--- src/rtl/mul_ctrl.sv ---
// mul_ctrl: control sequencer for the M-extension multiply unit.
//
// It accepts one multiply request from the EX stage and decodes funct3 into
// the multiplier's word select and operand signedness. It holds the
// registered operands and the enable for the duration of the operation,
// then returns the result as a one-cycle writeback strobe. A flush, a reset
// or a multiplier that never answers aborts the operation without any
// writeback; the timeout case also raises a sticky error flag.
//
// Ports
//   clk, rst_n              clock; synchronous active-low reset
//   req_valid/req_ready     request handshake from the EX stage
//   req_funct3              0=MUL 1=MULH 2=MULHSU 3=MULHU
//   req_rs1, req_rs2, req_rd  source operands and destination register
//   flush                   pipeline flush; aborts any operation
//   stall_req               freeze upstream pipeline
//   ex_is_mul_inst          multiplier enable (registered, high exactly in BUSY)
//   ex_word_sel             1 selects product bits 63:32, 0 bits 31:0
//   ex_sign_extend          00 unsigned*unsigned, 01 signed*signed,
//                           10 signed rs1 * unsigned rs2
//   m1, m2                  registered multiplier operands
//   mul_done, mul_res       multiplier result strobe and value
//   wb_valid, wb_rd, wb_data  one-cycle writeback; rd/data hold otherwise
//   timeout_err             sticky, cleared only by reset
//   dbg_state               current FSM state (00 IDLE, 01 BUSY, 10 DONE)
//
// Handshake: a request transfers on a rising edge where
// req_valid & req_ready & ~flush is high. req_ready depends only on the FSM
// state, never on req_valid. A flush in the same cycle blocks the transfer.
module mul_ctrl #(
  parameter int TIMEOUT = 8,
  parameter int XLEN    = 32
) (
  input  logic            clk,
  input  logic            rst_n,
  input  logic            req_valid,
  input  logic [1:0]      req_funct3,
  input  logic [XLEN-1:0] req_rs1,
  input  logic [XLEN-1:0] req_rs2,
  input  logic [4:0]      req_rd,
  input  logic            flush,
  output logic            req_ready,
  output logic            stall_req,
  output logic            ex_is_mul_inst,
  output logic            ex_word_sel,
  output logic [XLEN-1:0] m1,
  output logic [XLEN-1:0] m2,
  output logic [1:0]      ex_sign_extend,
  input  logic            mul_done,
  input  logic [XLEN-1:0] mul_res,
  output logic            wb_valid,
  output logic [4:0]      wb_rd,
  output logic [XLEN-1:0] wb_data,
  output logic            timeout_err,
  output logic [1:0]      dbg_state
);

  localparam logic [1:0] S_IDLE = 2'b00;
  localparam logic [1:0] S_BUSY = 2'b01;
  localparam logic [1:0] S_DONE = 2'b10;

  localparam logic       WORD_LOW  = 1'b0;
  localparam logic       WORD_HIGH = 1'b1;

  localparam logic [1:0] SE_UU = 2'b00;
  localparam logic [1:0] SE_SS = 2'b01;
  localparam logic [1:0] SE_US = 2'b10;

  localparam int CW = $clog2(TIMEOUT + 1);

  logic [1:0]    state_q;
  logic [1:0]    state_d;
  logic [CW-1:0] cnt_q;
  logic [4:0]    rd_q;
  logic          accept;
  logic          timeout_hit;
  logic          result_hit;
  logic          dec_word_sel;
  logic [1:0]    dec_sign;

  assign req_ready = (state_q != S_BUSY);
  assign accept    = req_valid & req_ready & ~flush;
  assign stall_req = (state_q == S_BUSY) | (req_valid & ~flush);
  assign dbg_state = state_q;

  always_comb begin
    dec_word_sel = WORD_HIGH;
    dec_sign     = SE_SS;
    case (req_funct3)
      2'd0: begin dec_word_sel = WORD_LOW;  dec_sign = SE_SS; end
      2'd1: begin dec_word_sel = WORD_HIGH; dec_sign = SE_SS; end
      2'd2: begin dec_word_sel = WORD_HIGH; dec_sign = SE_US; end
      default: begin dec_word_sel = WORD_HIGH; dec_sign = SE_UU; end
    endcase
  end

  // Flush beats a simultaneous mul_done; mul_done beats a simultaneous
  // timeout, so a result arriving in the last allowed cycle is still taken.
  always_comb begin
    state_d     = state_q;
    timeout_hit = 1'b0;
    result_hit  = 1'b0;
    case (state_q)
      S_IDLE: if (accept) state_d = S_BUSY;
      S_BUSY: begin
        if (flush) begin
          state_d = S_IDLE;
        end else if (mul_done) begin
          state_d    = S_DONE;
          result_hit = 1'b1;
        end else if (cnt_q + CW'(1) == CW'(TIMEOUT)) begin
          state_d     = S_IDLE;
          timeout_hit = 1'b1;
        end
      end
      S_DONE: state_d = accept ? S_BUSY : S_IDLE;
      default: state_d = S_IDLE;
    endcase
  end

  always_ff @(posedge clk) begin
    if (!rst_n) begin
      state_q        <= S_IDLE;
      cnt_q          <= '0;
      rd_q           <= '0;
      ex_is_mul_inst <= 1'b0;
      ex_word_sel    <= WORD_LOW;
      ex_sign_extend <= SE_UU;
      m1             <= '0;
      m2             <= '0;
      wb_valid       <= 1'b0;
      wb_rd          <= '0;
      wb_data        <= '0;
      timeout_err    <= 1'b0;
    end else begin
      state_q        <= state_d;
      ex_is_mul_inst <= (state_d == S_BUSY);
      wb_valid       <= result_hit;
      timeout_err    <= timeout_err | timeout_hit;

      // Counter holds the number of BUSY cycles already completed.
      if (accept) begin
        cnt_q          <= '0;
        rd_q           <= req_rd;
        m1             <= req_rs1;
        m2             <= req_rs2;
        ex_word_sel    <= dec_word_sel;
        ex_sign_extend <= dec_sign;
      end else if (state_q == S_BUSY) begin
        cnt_q <= cnt_q + CW'(1);
      end

      if (result_hit) begin
        wb_data <= mul_res;
        wb_rd   <= rd_q;
      end
    end
  end

endmodule

--- config.mk ---
export PLATFORM = ihp-sg13g2
export DESIGN_NAME = mul_ctrl
export DESIGN_NICKNAME = d
export VERILOG_FILES = /design/src/rtl/mul_ctrl.sv
export SDC_FILE = /design/constraint.sdc
export NUM_CORES = 1
export LEC_CHECK = 0
export BUFFER_PORTS_ARGS = -buffer_cell sg13g2_buf_2
export CAP_MARGIN = 30
export CORE_MARGIN = 25
export CORE_UTILIZATION = 34
export CTS_CLUSTER_SIZE = 5
export DETAILED_ROUTE_END_ITERATION = 16
export GPL_TIMING_DRIVEN = 0
export SLEW_MARGIN = 20
export SYNTH_ARGS = -nofsm -noshare
export SYNTH_HDL_FRONTEND = slang
export SYNTH_SLANG_ARGS = --single-unit
export TNS_END_PERCENT = 30
--- constraint.sdc ---
create_clock -name clk -period 1.9 [get_ports clk]
set_input_delay 0.475 -clock clk [delete_from_list [all_inputs] [get_ports clk]]
set_output_delay 0.475 -clock clk [all_outputs]
set_load 0.05 [all_outputs]
==> results of run 1 <==
## report_power, final
group	internal (mW)	switching [mW]	total, mW
Sequential	3.41	0.0267	3.44
Combinational	0.164	0.322	0.486
Clock	2.51	0.992	3.50
## layer usage
layer / vias to the layer above / share of wire / track usage
Metal4: 0 / 0.0059 / 0
Metal5: - / 0 / 0
Metal1: 2589 / - / -
Metal2: 2171 / 0.52 / 0.1772
Metal3: 30 / 0.48 / 0.1312
## flip-flops by register name (all words and copies together), names as in the netlist
name,count
ex_sign_extend,2
m2,32
cnt_q,4
wb_rd,5
dbg_state,1
ex_word_sel,1
timeout_err,1
rd_q,5
wb_data,32
m1,32
wb_valid,1
## stage by stage
step                      total power [mW]  area, µm²  TNS (ps)  worst slack (ps)
after floorplan                      3.729      10060         0             309.8
after global placement               3.918      12040         0             112.4
after detailed placement             3.947      12360    -199.4            -199.4
after CTS                            7.465      13940         0             31.55
after global routing                 7.633      13940         0             17.95
final                                7.424      13940         0             89.01
## logic make-up (layout without fill, tap and decap cells)
kind of cell / count (synthesis) / in the layout / share of synthesized area
XOR/XNOR: 4 / 4 / 0.006294
flip-flops: 116 / 116 / 0.6161
AND/OR/NAND/NOR: 164 / 164 / 0.1404
AO/OA/AOI/OAI: 183 / 183 / 0.1800
other: 1 / 116 / 0.0007868
buffers and inverters: 52 / 375 / 0.05448
multiplexers: 1 / 1 / 0.001967
## cells in the mapped netlist, drive strengths merged
master    n  area (µm²)
tiehi     1       7.258
xor2      2       29.03
buf      47       469.9
nand3b    1       12.70
and2      1       9.072
nand4     2       21.77
xnor2     2       29.03
a21oi   110       997.9
nand2   108       783.8
o21ai    73       662.3
nor3      2       25.40
inv       5       32.66
dfrbpq  116        5683
nand2b   38       344.7
nor2      9       65.32
and4      1       14.52
nand3     1       9.072
nor2b     1       9.072
mux2      1       18.14
## critical path: cells and delay by family
kind	cells	cell delay, ps
buf+inv	6	710
simple gates	2	150
## layout make-up
cell class	count	area, µm²
Clock buffer	49	1504
Multi-Input combinational cell	352	3032
Inverter	5	32.66
Timing Repair Buffer	262	2312
Sequential cell	116	5683
Buffer	47	471.7
Clock inverter	12	65.32
Fill cell	1564	12740
Tie cell	116	841.9
## how the worst max path moves through the flow
stage | slack, ps | to | start | cells after the start
final | 90 | stall_req | flush | 8
after floorplan | 310 | stall_req | flush | 4
after CTS | 30 | stall_req | flush | 8
after global routing | 20 | stall_req | flush | 8
after detailed placement | -200 | stall_req | flush | 8
after global placement | 110 | stall_req | flush | 6
## timing repair
item | in CTS | in global routing
pin swaps | 0 | 0
gates resized for setup | 4 | 1
endpoints found under the setup margin | 1 | 1
==> flow_summary.toml, run 1 <==
[yosys]
ys_types = 23
netlist_area_um2 = 9224
syn_inst = 521
ys_ff_latch = 116
ys_warn_count = 1
avgSynthCellArea_um2 = 17.71
ys_seq_area_frac = 0.6161

[setup_path]
r2r-start = "dbg_state[0]$_SDFF_PN0_"
rrSetupSlack_ps = 240
critical_path_class = "primary input to output port"
critPathMaxFanout = 8
start_kind = "primary input"
worst_r2r_path_depth = 10
worst_path_max_delay_cell = "buf_2"
crit_top_cell = "buf_2"
critPathCaptureType = "output port"
crit_path_max_incr_delay_ps = 150
path_cells = "buf_2, nand2b_1, buf_2, buf_4, buf_2, buf_4, nand2_1, buf_2"
required_ps = 1420
worst_r2r_endpoint = "wb_data[6]$_SDFFE_PN0P_"
arrival_ps = 1340

[global_route]
antenna_found_initial = 0
grt_first_pass_wirelength_um = 38270
track_usage = 0.07604
grt_pass1_vias = 5099
overflow = 0
grt_max_degree = 17

[place]
dpl.cell_count = 898
place_hpwl_um = 21670
port_buffers = 218
gp_congestion = 0.6099

[floorplanning]
start_util = 0.3457
row_count = 43
nWellTaps = 0
die_x_um = 214.7
die-area_um2 = 46100
core_um2 = 26680
io_pins = 219
die_h_um = 214.7

[outcome]
status = "finished, violations left"
failed_checks = "max-fanout violations"

[cells_and_area]
drive_gt1_frac = 0.3076
final_cell_mix = "buf_2, dfrbpq_1, tiehi"
instances_no_fill = 959
final_util = 0.5225
final_common_cell = "buf_2"
n_antenna_cell = 0
syn2layout_area_growth_pct = 51.14
nNetsFinal = 1057

[clocking]
clockRootBuffer = "buf_8"
htreeDepth = 5
cts_buffers = 49
cts_tree = "done"
clkTransAtPathRegs_ps = 20
postCtsHoldBufs = 0
cts_sinks = 116
cts_setup_buffers = 0
clock_latency_ps = 360
cts.path.max_buffers = 3

[timing]
fmax_mhz = 552.2
fin_crit_sh = 0.9532
rsz0062_at_grt = "no"
relSlewSlack = 0.8922
fin_crit_ps = 1811
fin_hold_ws_ps = 280.7
drv_fanout = 1
finalHoldViolCount = 0
slew_violations = 0
tightest_slew_ps = 270.4
fin_skew_ps = 5.761
finalSetupViolations = 0

[worst_hold_path]
hold_end = "m1[28]$_SDFFE_PN0P_"
holdPathStages = 3
min_path_type = "primary input to flop"
hp-start = "req_rs1[28]"

[detailed_routing]
num_vias = 4790
post_drt_wl_per_cell_um = 27.76
dr.first_iter.drc_count = 221
wl_metal4_um = 158
drt_pass1_iterations = 4
vias_per_cell = 4.995
final_antenna_net_count = 0
wl_metal3_um = 12720
drc = 0
wl_um = 26620
wl_metal2_um = 13750

[power_and_ir_drop]
power.leakage_nw = 880.9
p_per_area_nw_per_um2 = 532.5
peakVddDrop_uv = 8173

[job]
cap_viol_max_count = 0
No activity file was read; power rests on OpenSTA's default activity.
==> run 2: changes to the inputs <==
- clock period: 1.9 -> 1.5 ns (I/O delays scaled with it)
==> run 2 against run 1 <==
- the flow still finishes with violations (max-fanout violations)
- sequential share of layout area fell by 0.38 points
- worst hold slack worse by 100 ps
- via count is 0.35% lower
- largest power group unchanged
- clock skew fell by 0.97 ps
- die area did not move
- setup slack worse by 47 ps
- core utilization rose by 0.50 points
- power up 27%
- critical path depth stayed put
- first-iteration DRC count rose by 4.5%
- register-to-register slack got worse by 120 ps
- sequential power is 26% higher
==> flow_summary.toml, run 2 (same netlist as run 1, synthesis figures left out) <==
[place]
gp_congestion = 0.6099
place_hpwl_um = 21670
dpl.cell_count = 898
place_ws_ps = -399.4
port_buffers = 218

[timing]
tightest_slew_ps = 255.5
finalSetupViolations = 0
fin_tns_setup_ps = 0
fmax_mhz = 685.9
slew_violations = 0
fin_crit_sh = 0.9720
fin_crit_ps = 1458
fin_skew_ps = 4.792
finalHoldViolCount = 0
setup_ws_ps = 42.04
drv_fanout = 1
relSlewSlack = 0.8981
rsz0062_at_grt = "yes"

[detailed_routing]
drc = 0
vias_per_cell = 4.956
final_antenna_net_count = 0
num_vias = 4773
post_drt_wl_per_cell_um = 27.80
drt_pass1_iterations = 4
wl_um = 26770
dr.first_iter.drc_count = 231

[clocking]
cts_buffers = 49
clkTransAtPathRegs_ps = 20
cts_tree = "done"
htreeDepth = 5
cts.path.max_buffers = 3
clock_latency_ps = 360
postCtsHoldBufs = 0
cts_sinks = 116
clockRootBuffer = "buf_8"

[global_route]
grt_pass1_vias = 5113
overflow = 0
track_usage = 0.07632
grt_first_pass_wirelength_um = 38430
antenna_found_initial = 0
grt_max_degree = 17

[cells_and_area]
syn2layout_area_growth_pct = 52.60
final_cell_mix = "buf_2, tiehi, dfrbpq_1"
nNetsFinal = 1061
top_regs = "m1 (32), m2 (32), wb_data (32)"
n_antenna_cell = 0
fillers = 1550
final_common_cell = "buf_2"
final_util = 0.5275
drive_gt1_frac = 0.3209
instances_no_fill = 963

[floorplanning]
die_x_um = 214.7
nWellTaps = 0
row_count = 43
die_h_um = 214.7
io_pins = 219
start_util = 0.3457
die-area_um2 = 46100
core_um2 = 26680

[setup_path]
start_kind = "primary input"
critical_path_class = "primary input to output port"
required_ps = 1120
rrSetupSlack_ps = 120
worst_path_max_delay_cell = "nand2b_2"
arrival_ps = 1080
critPathCaptureType = "output port"
path_cells = "buf_2, nand2b_2, buf_8, buf_8, buf_4, buf_8, nand2_1, buf_8"
crit_path_max_incr_delay_ps = 130
r2r-start = "dbg_state[0]$_SDFF_PN0_"
worst_r2r_path_depth = 12
worst_r2r_endpoint = "wb_data[10]$_SDFFE_PN0P_"
crit_top_cell = "buf_8"
critPathMaxFanout = 8

[power_and_ir_drop]
p_seq_frac = 0.463
p_per_area_nw_per_um2 = 668.6
power.leakage_nw = 877.5
p_clk_frac = 0.471
netSwitchingFraction = 0.1800
switchingPower_mw = 1.694
intPower_mw = 7.717
peakVddDrop_uv = 10360
comb_power_share = 0.067

[worst_hold_path]
hp-start = "req_rs1[28]"
min_path_type = "primary input to flop"
hold_end = "m1[28]$_SDFFE_PN0P_"
holdPathStages = 3

[job]
cap_viol_max_count = 0

[outcome]
status = "finished, violations left"
failed_checks = "max-fanout violations"
[run 2: power groups by stage]
stage,sequential (mW),clock (mW),combinational (mW)
floorplan,4.53,0,0.197
global placement,4.38,0,0.582
detailed placement,4.38,0,0.615
CTS,4.35,4.48,0.625
global route,4.36,4.64,0.686
finish,4.35,4.43,0.630
[run 2: worst max-delay path by stage]
stage	slack (ps)	end	depth (start not counted)	from
global route	-7	stall_req	8	flush
detailed placement	-400	stall_req	8	flush
CTS	-40	stall_req	8	flush
global placement	-90	stall_req	6	flush
floorplan	110	stall_req	4	flush
finish	40	stall_req	8	flush
[run 2: per-stage QoR]
step	hold slack [ps]	power, mW	area, µm²
2_1_floorplan	274.2	4.724	10060
3_3_place_gp	275.9	4.963	12040
3_5_place_dp	287.1	5.000	12360
4_1_cts	156.3	9.462	14010
5_1_grt	155.4	9.683	14080
6_report	180.0	9.412	14080
[run 2: final cells by class]
class                           instances  area, µm²  area share
Tie cell                              116      841.9     0.05981
Buffer                                 47      497.1     0.03532
Sequential cell                       116       5685      0.4038
Clock inverter                         12      65.32    0.004640
Timing Repair Buffer                  266       2410      0.1712
Clock buffer                           49       1504      0.1069
Inverter                                5      32.66    0.002320
Multi-Input combinational cell        352       3041      0.2160
[run 2: what timing repair did]
item / 4_1_cts / 5_1_grt
endpoints found under the setup margin: 37 / 64
pin swaps: 1 / 1
endpoints found under the hold margin: 0 / 0
resized for setup: 16 / 13
setup buffers: 4 / 0
[run 2: critical path: cells and delay by family]
kind                   cells  cell delay (ps)
buffers and inverters      6              510
and+or+nand+nor            2              190
[run 2: metal layers]
| layer | vias up | GRT usage | wire length [µm] |
|---|---|---|---|
| Metal4 | 0 | 0 | 225 |
| Metal2 | 2146 | 0.1782 | 13790 |
| Metal1 | 2599 | - | - |
| Metal3 | 28 | 0.1314 | 12750 |
| Metal5 | - | 0 | 0 |
==> run 3: changes to the inputs <==
- CTS_BUF_LIST: default -> sg13g2_buf_8
==> run 3 against run 2 <==
- the run still ends with max-fanout violations unresolved
- sequential cell count unchanged
- sequential share of layout area grew 1.1 points
- clock skew increased by 0.96 ps
- combinational power barely moved
- clock power shrank 20%
- critical path depth unchanged
- global-route usage barely moved
- worst hold slack better by 67 ps
- sequential power about the same
- first-iteration DRC count fell by 12%
- largest cell class unchanged
==> flow_summary.toml, run 3 (same netlist as run 1, synthesis figures left out) <==
[timing]
relSlewSlack = 0.8956
fin_crit_ps = 1446
fin_crit_sh = 0.9641
drv_fanout = 1
finalSetupViolations = 0
finalHoldViolCount = 0
fin_tns_setup_ps = 0
setup_ws_ps = 53.84
fin_skew_ps = 5.756
rsz0062_at_grt = "no"
tightest_slew_ps = 261.9
fmax_mhz = 691.5
slew_violations = 0

[cells_and_area]
n_antenna_cell = 0
instances_no_fill = 961
fillers = 1583
final_cell_mix = "buf_2, tiehi, dfrbpq_1"
top_regs = "m1 (32), m2 (32), wb_data (32)"
drive_gt1_frac = 0.3236
final_common_cell = "buf_2"
multi_input_area_um2 = 3045
nNetsFinal = 1059
seq_area_um2 = 5685
syn2layout_area_growth_pct = 48.66

[detailed_routing]
wl_um = 26630
num_vias = 4819
wl_metal2_um = 13590
wl_metal4_um = 260
wl_metal3_um = 12780
vias_per_cell = 5.015
dr.first_iter.drc_count = 204
drc = 0
post_drt_wl_per_cell_um = 27.71
drt_pass1_iterations = 4
final_antenna_net_count = 0

[job]
cap_viol_max_count = 0

[global_route]
grt_first_pass_wirelength_um = 38260
track_usage = 0.07592
grt_max_degree = 17
antenna_found_initial = 0
grt_pass1_vias = 5105
overflow = 0

[power_and_ir_drop]
power.leakage_nw = 888.0
peakVddDrop_uv = 10350
p_per_area_nw_per_um2 = 620.9
p_total_mw = 8.514

[worst_hold_path]
min_path_type = "primary input to flop"
hold_end = "wb_data[4]$_SDFFE_PN0P_"
holdPathStages = 3
hp-start = "mul_res[4]"

[clocking]
clock_latency_ps = 300
htreeDepth = 5
cts_sinks = 116
clockRootBuffer = "buf_8"
postCtsHoldBufs = 0
cts.path.max_buffers = 3
cts_tree = "done"
clkTransAtPathRegs_ps = 20
cts_buffers = 49

[place]
gp_congestion = 0.6099
place_hpwl_um = 21670
dpl.cell_count = 898
port_buffers = 218
place_ws_ps = -399.4

[setup_path]
worst_r2r_endpoint = "wb_data[14]$_SDFFE_PN0P_"
worst_r2r_path_depth = 10
start_kind = "primary input"
arrival_ps = 1070
r2r-start = "dbg_state[0]$_SDFF_PN0_"
rrSetupSlack_ps = 150
critical_path_class = "primary input to output port"
critPathCaptureType = "output port"
required_ps = 1120
critPathMaxFanout = 8

[floorplanning]
start_util = 0.3457
row_count = 43
io_pins = 219
die_h_um = 214.7
die-area_um2 = 46100
nWellTaps = 0
die_x_um = 214.7
core_um2 = 26680

[outcome]
status = "finished, violations left"
failed_checks = "max-fanout violations"
[run 3: worst max-delay path by stage]
stage / depth (start not counted) / from / endpoint / slack, ps
floorplan: 4 / flush / stall_req / 110
global placement: 6 / flush / stall_req / -90
detailed placement: 8 / flush / stall_req / -400
CTS: 8 / flush / stall_req / -40
global route: 8 / flush / stall_req / 20
finish: 8 / flush / stall_req / 50
[run 3: what timing repair did]
item                       in CTS  in global routing
gates resized for setup        14                 16
setup endpoints to repair      39                 64
setup buffers                   2                  0
pin swaps                       1                  1
[run 3: area by class of cell]
cell class              count  area share
clock inverters            12    0.004763
repair buffers            264      0.1744
tie cells                 116     0.06139
clock buffers              49     0.08428
inverters                   5    0.002382
multi-input cells         352      0.2220
flip-flops and latches    116      0.4145
plain buffers              47     0.03625
[run 3: layer usage]
| metal | vias up | share of wire | global-route usage |
|---|---|---|---|
| Metal1 | 2596 | - | - |
| Metal2 | 2185 | 0.51 | 0.1767 |
| Metal3 | 38 | 0.48 | 0.1311 |
| Metal4 | 0 | 0.0098 | 0 |
| Metal5 | - | 0 | 0 |
[run 3: power breakdown]
group          internal, mW  switching [mW]
Clock                  2.41            1.12
Sequential             4.32          0.0340
Combinational         0.220           0.410
[run 3: per-stage QoR]
step,hold slack [ps],util,cell area [µm²]
floorplan,274.2,-,10060
global placement,275.9,0.4511,12040
detailed placement,287.1,0.4631,12360
CTS,227.8,0.5114,13650
global route,224.2,0.5139,13710
finish,247.3,0.5139,13710
[run 3: critical path: stages]
cell and delay (ps):
buf_2 70, nand2b_2 130, buf_8 100, buf_8 90
buf_4 90, buf_8 90, nand2_2 40, buf_8 90
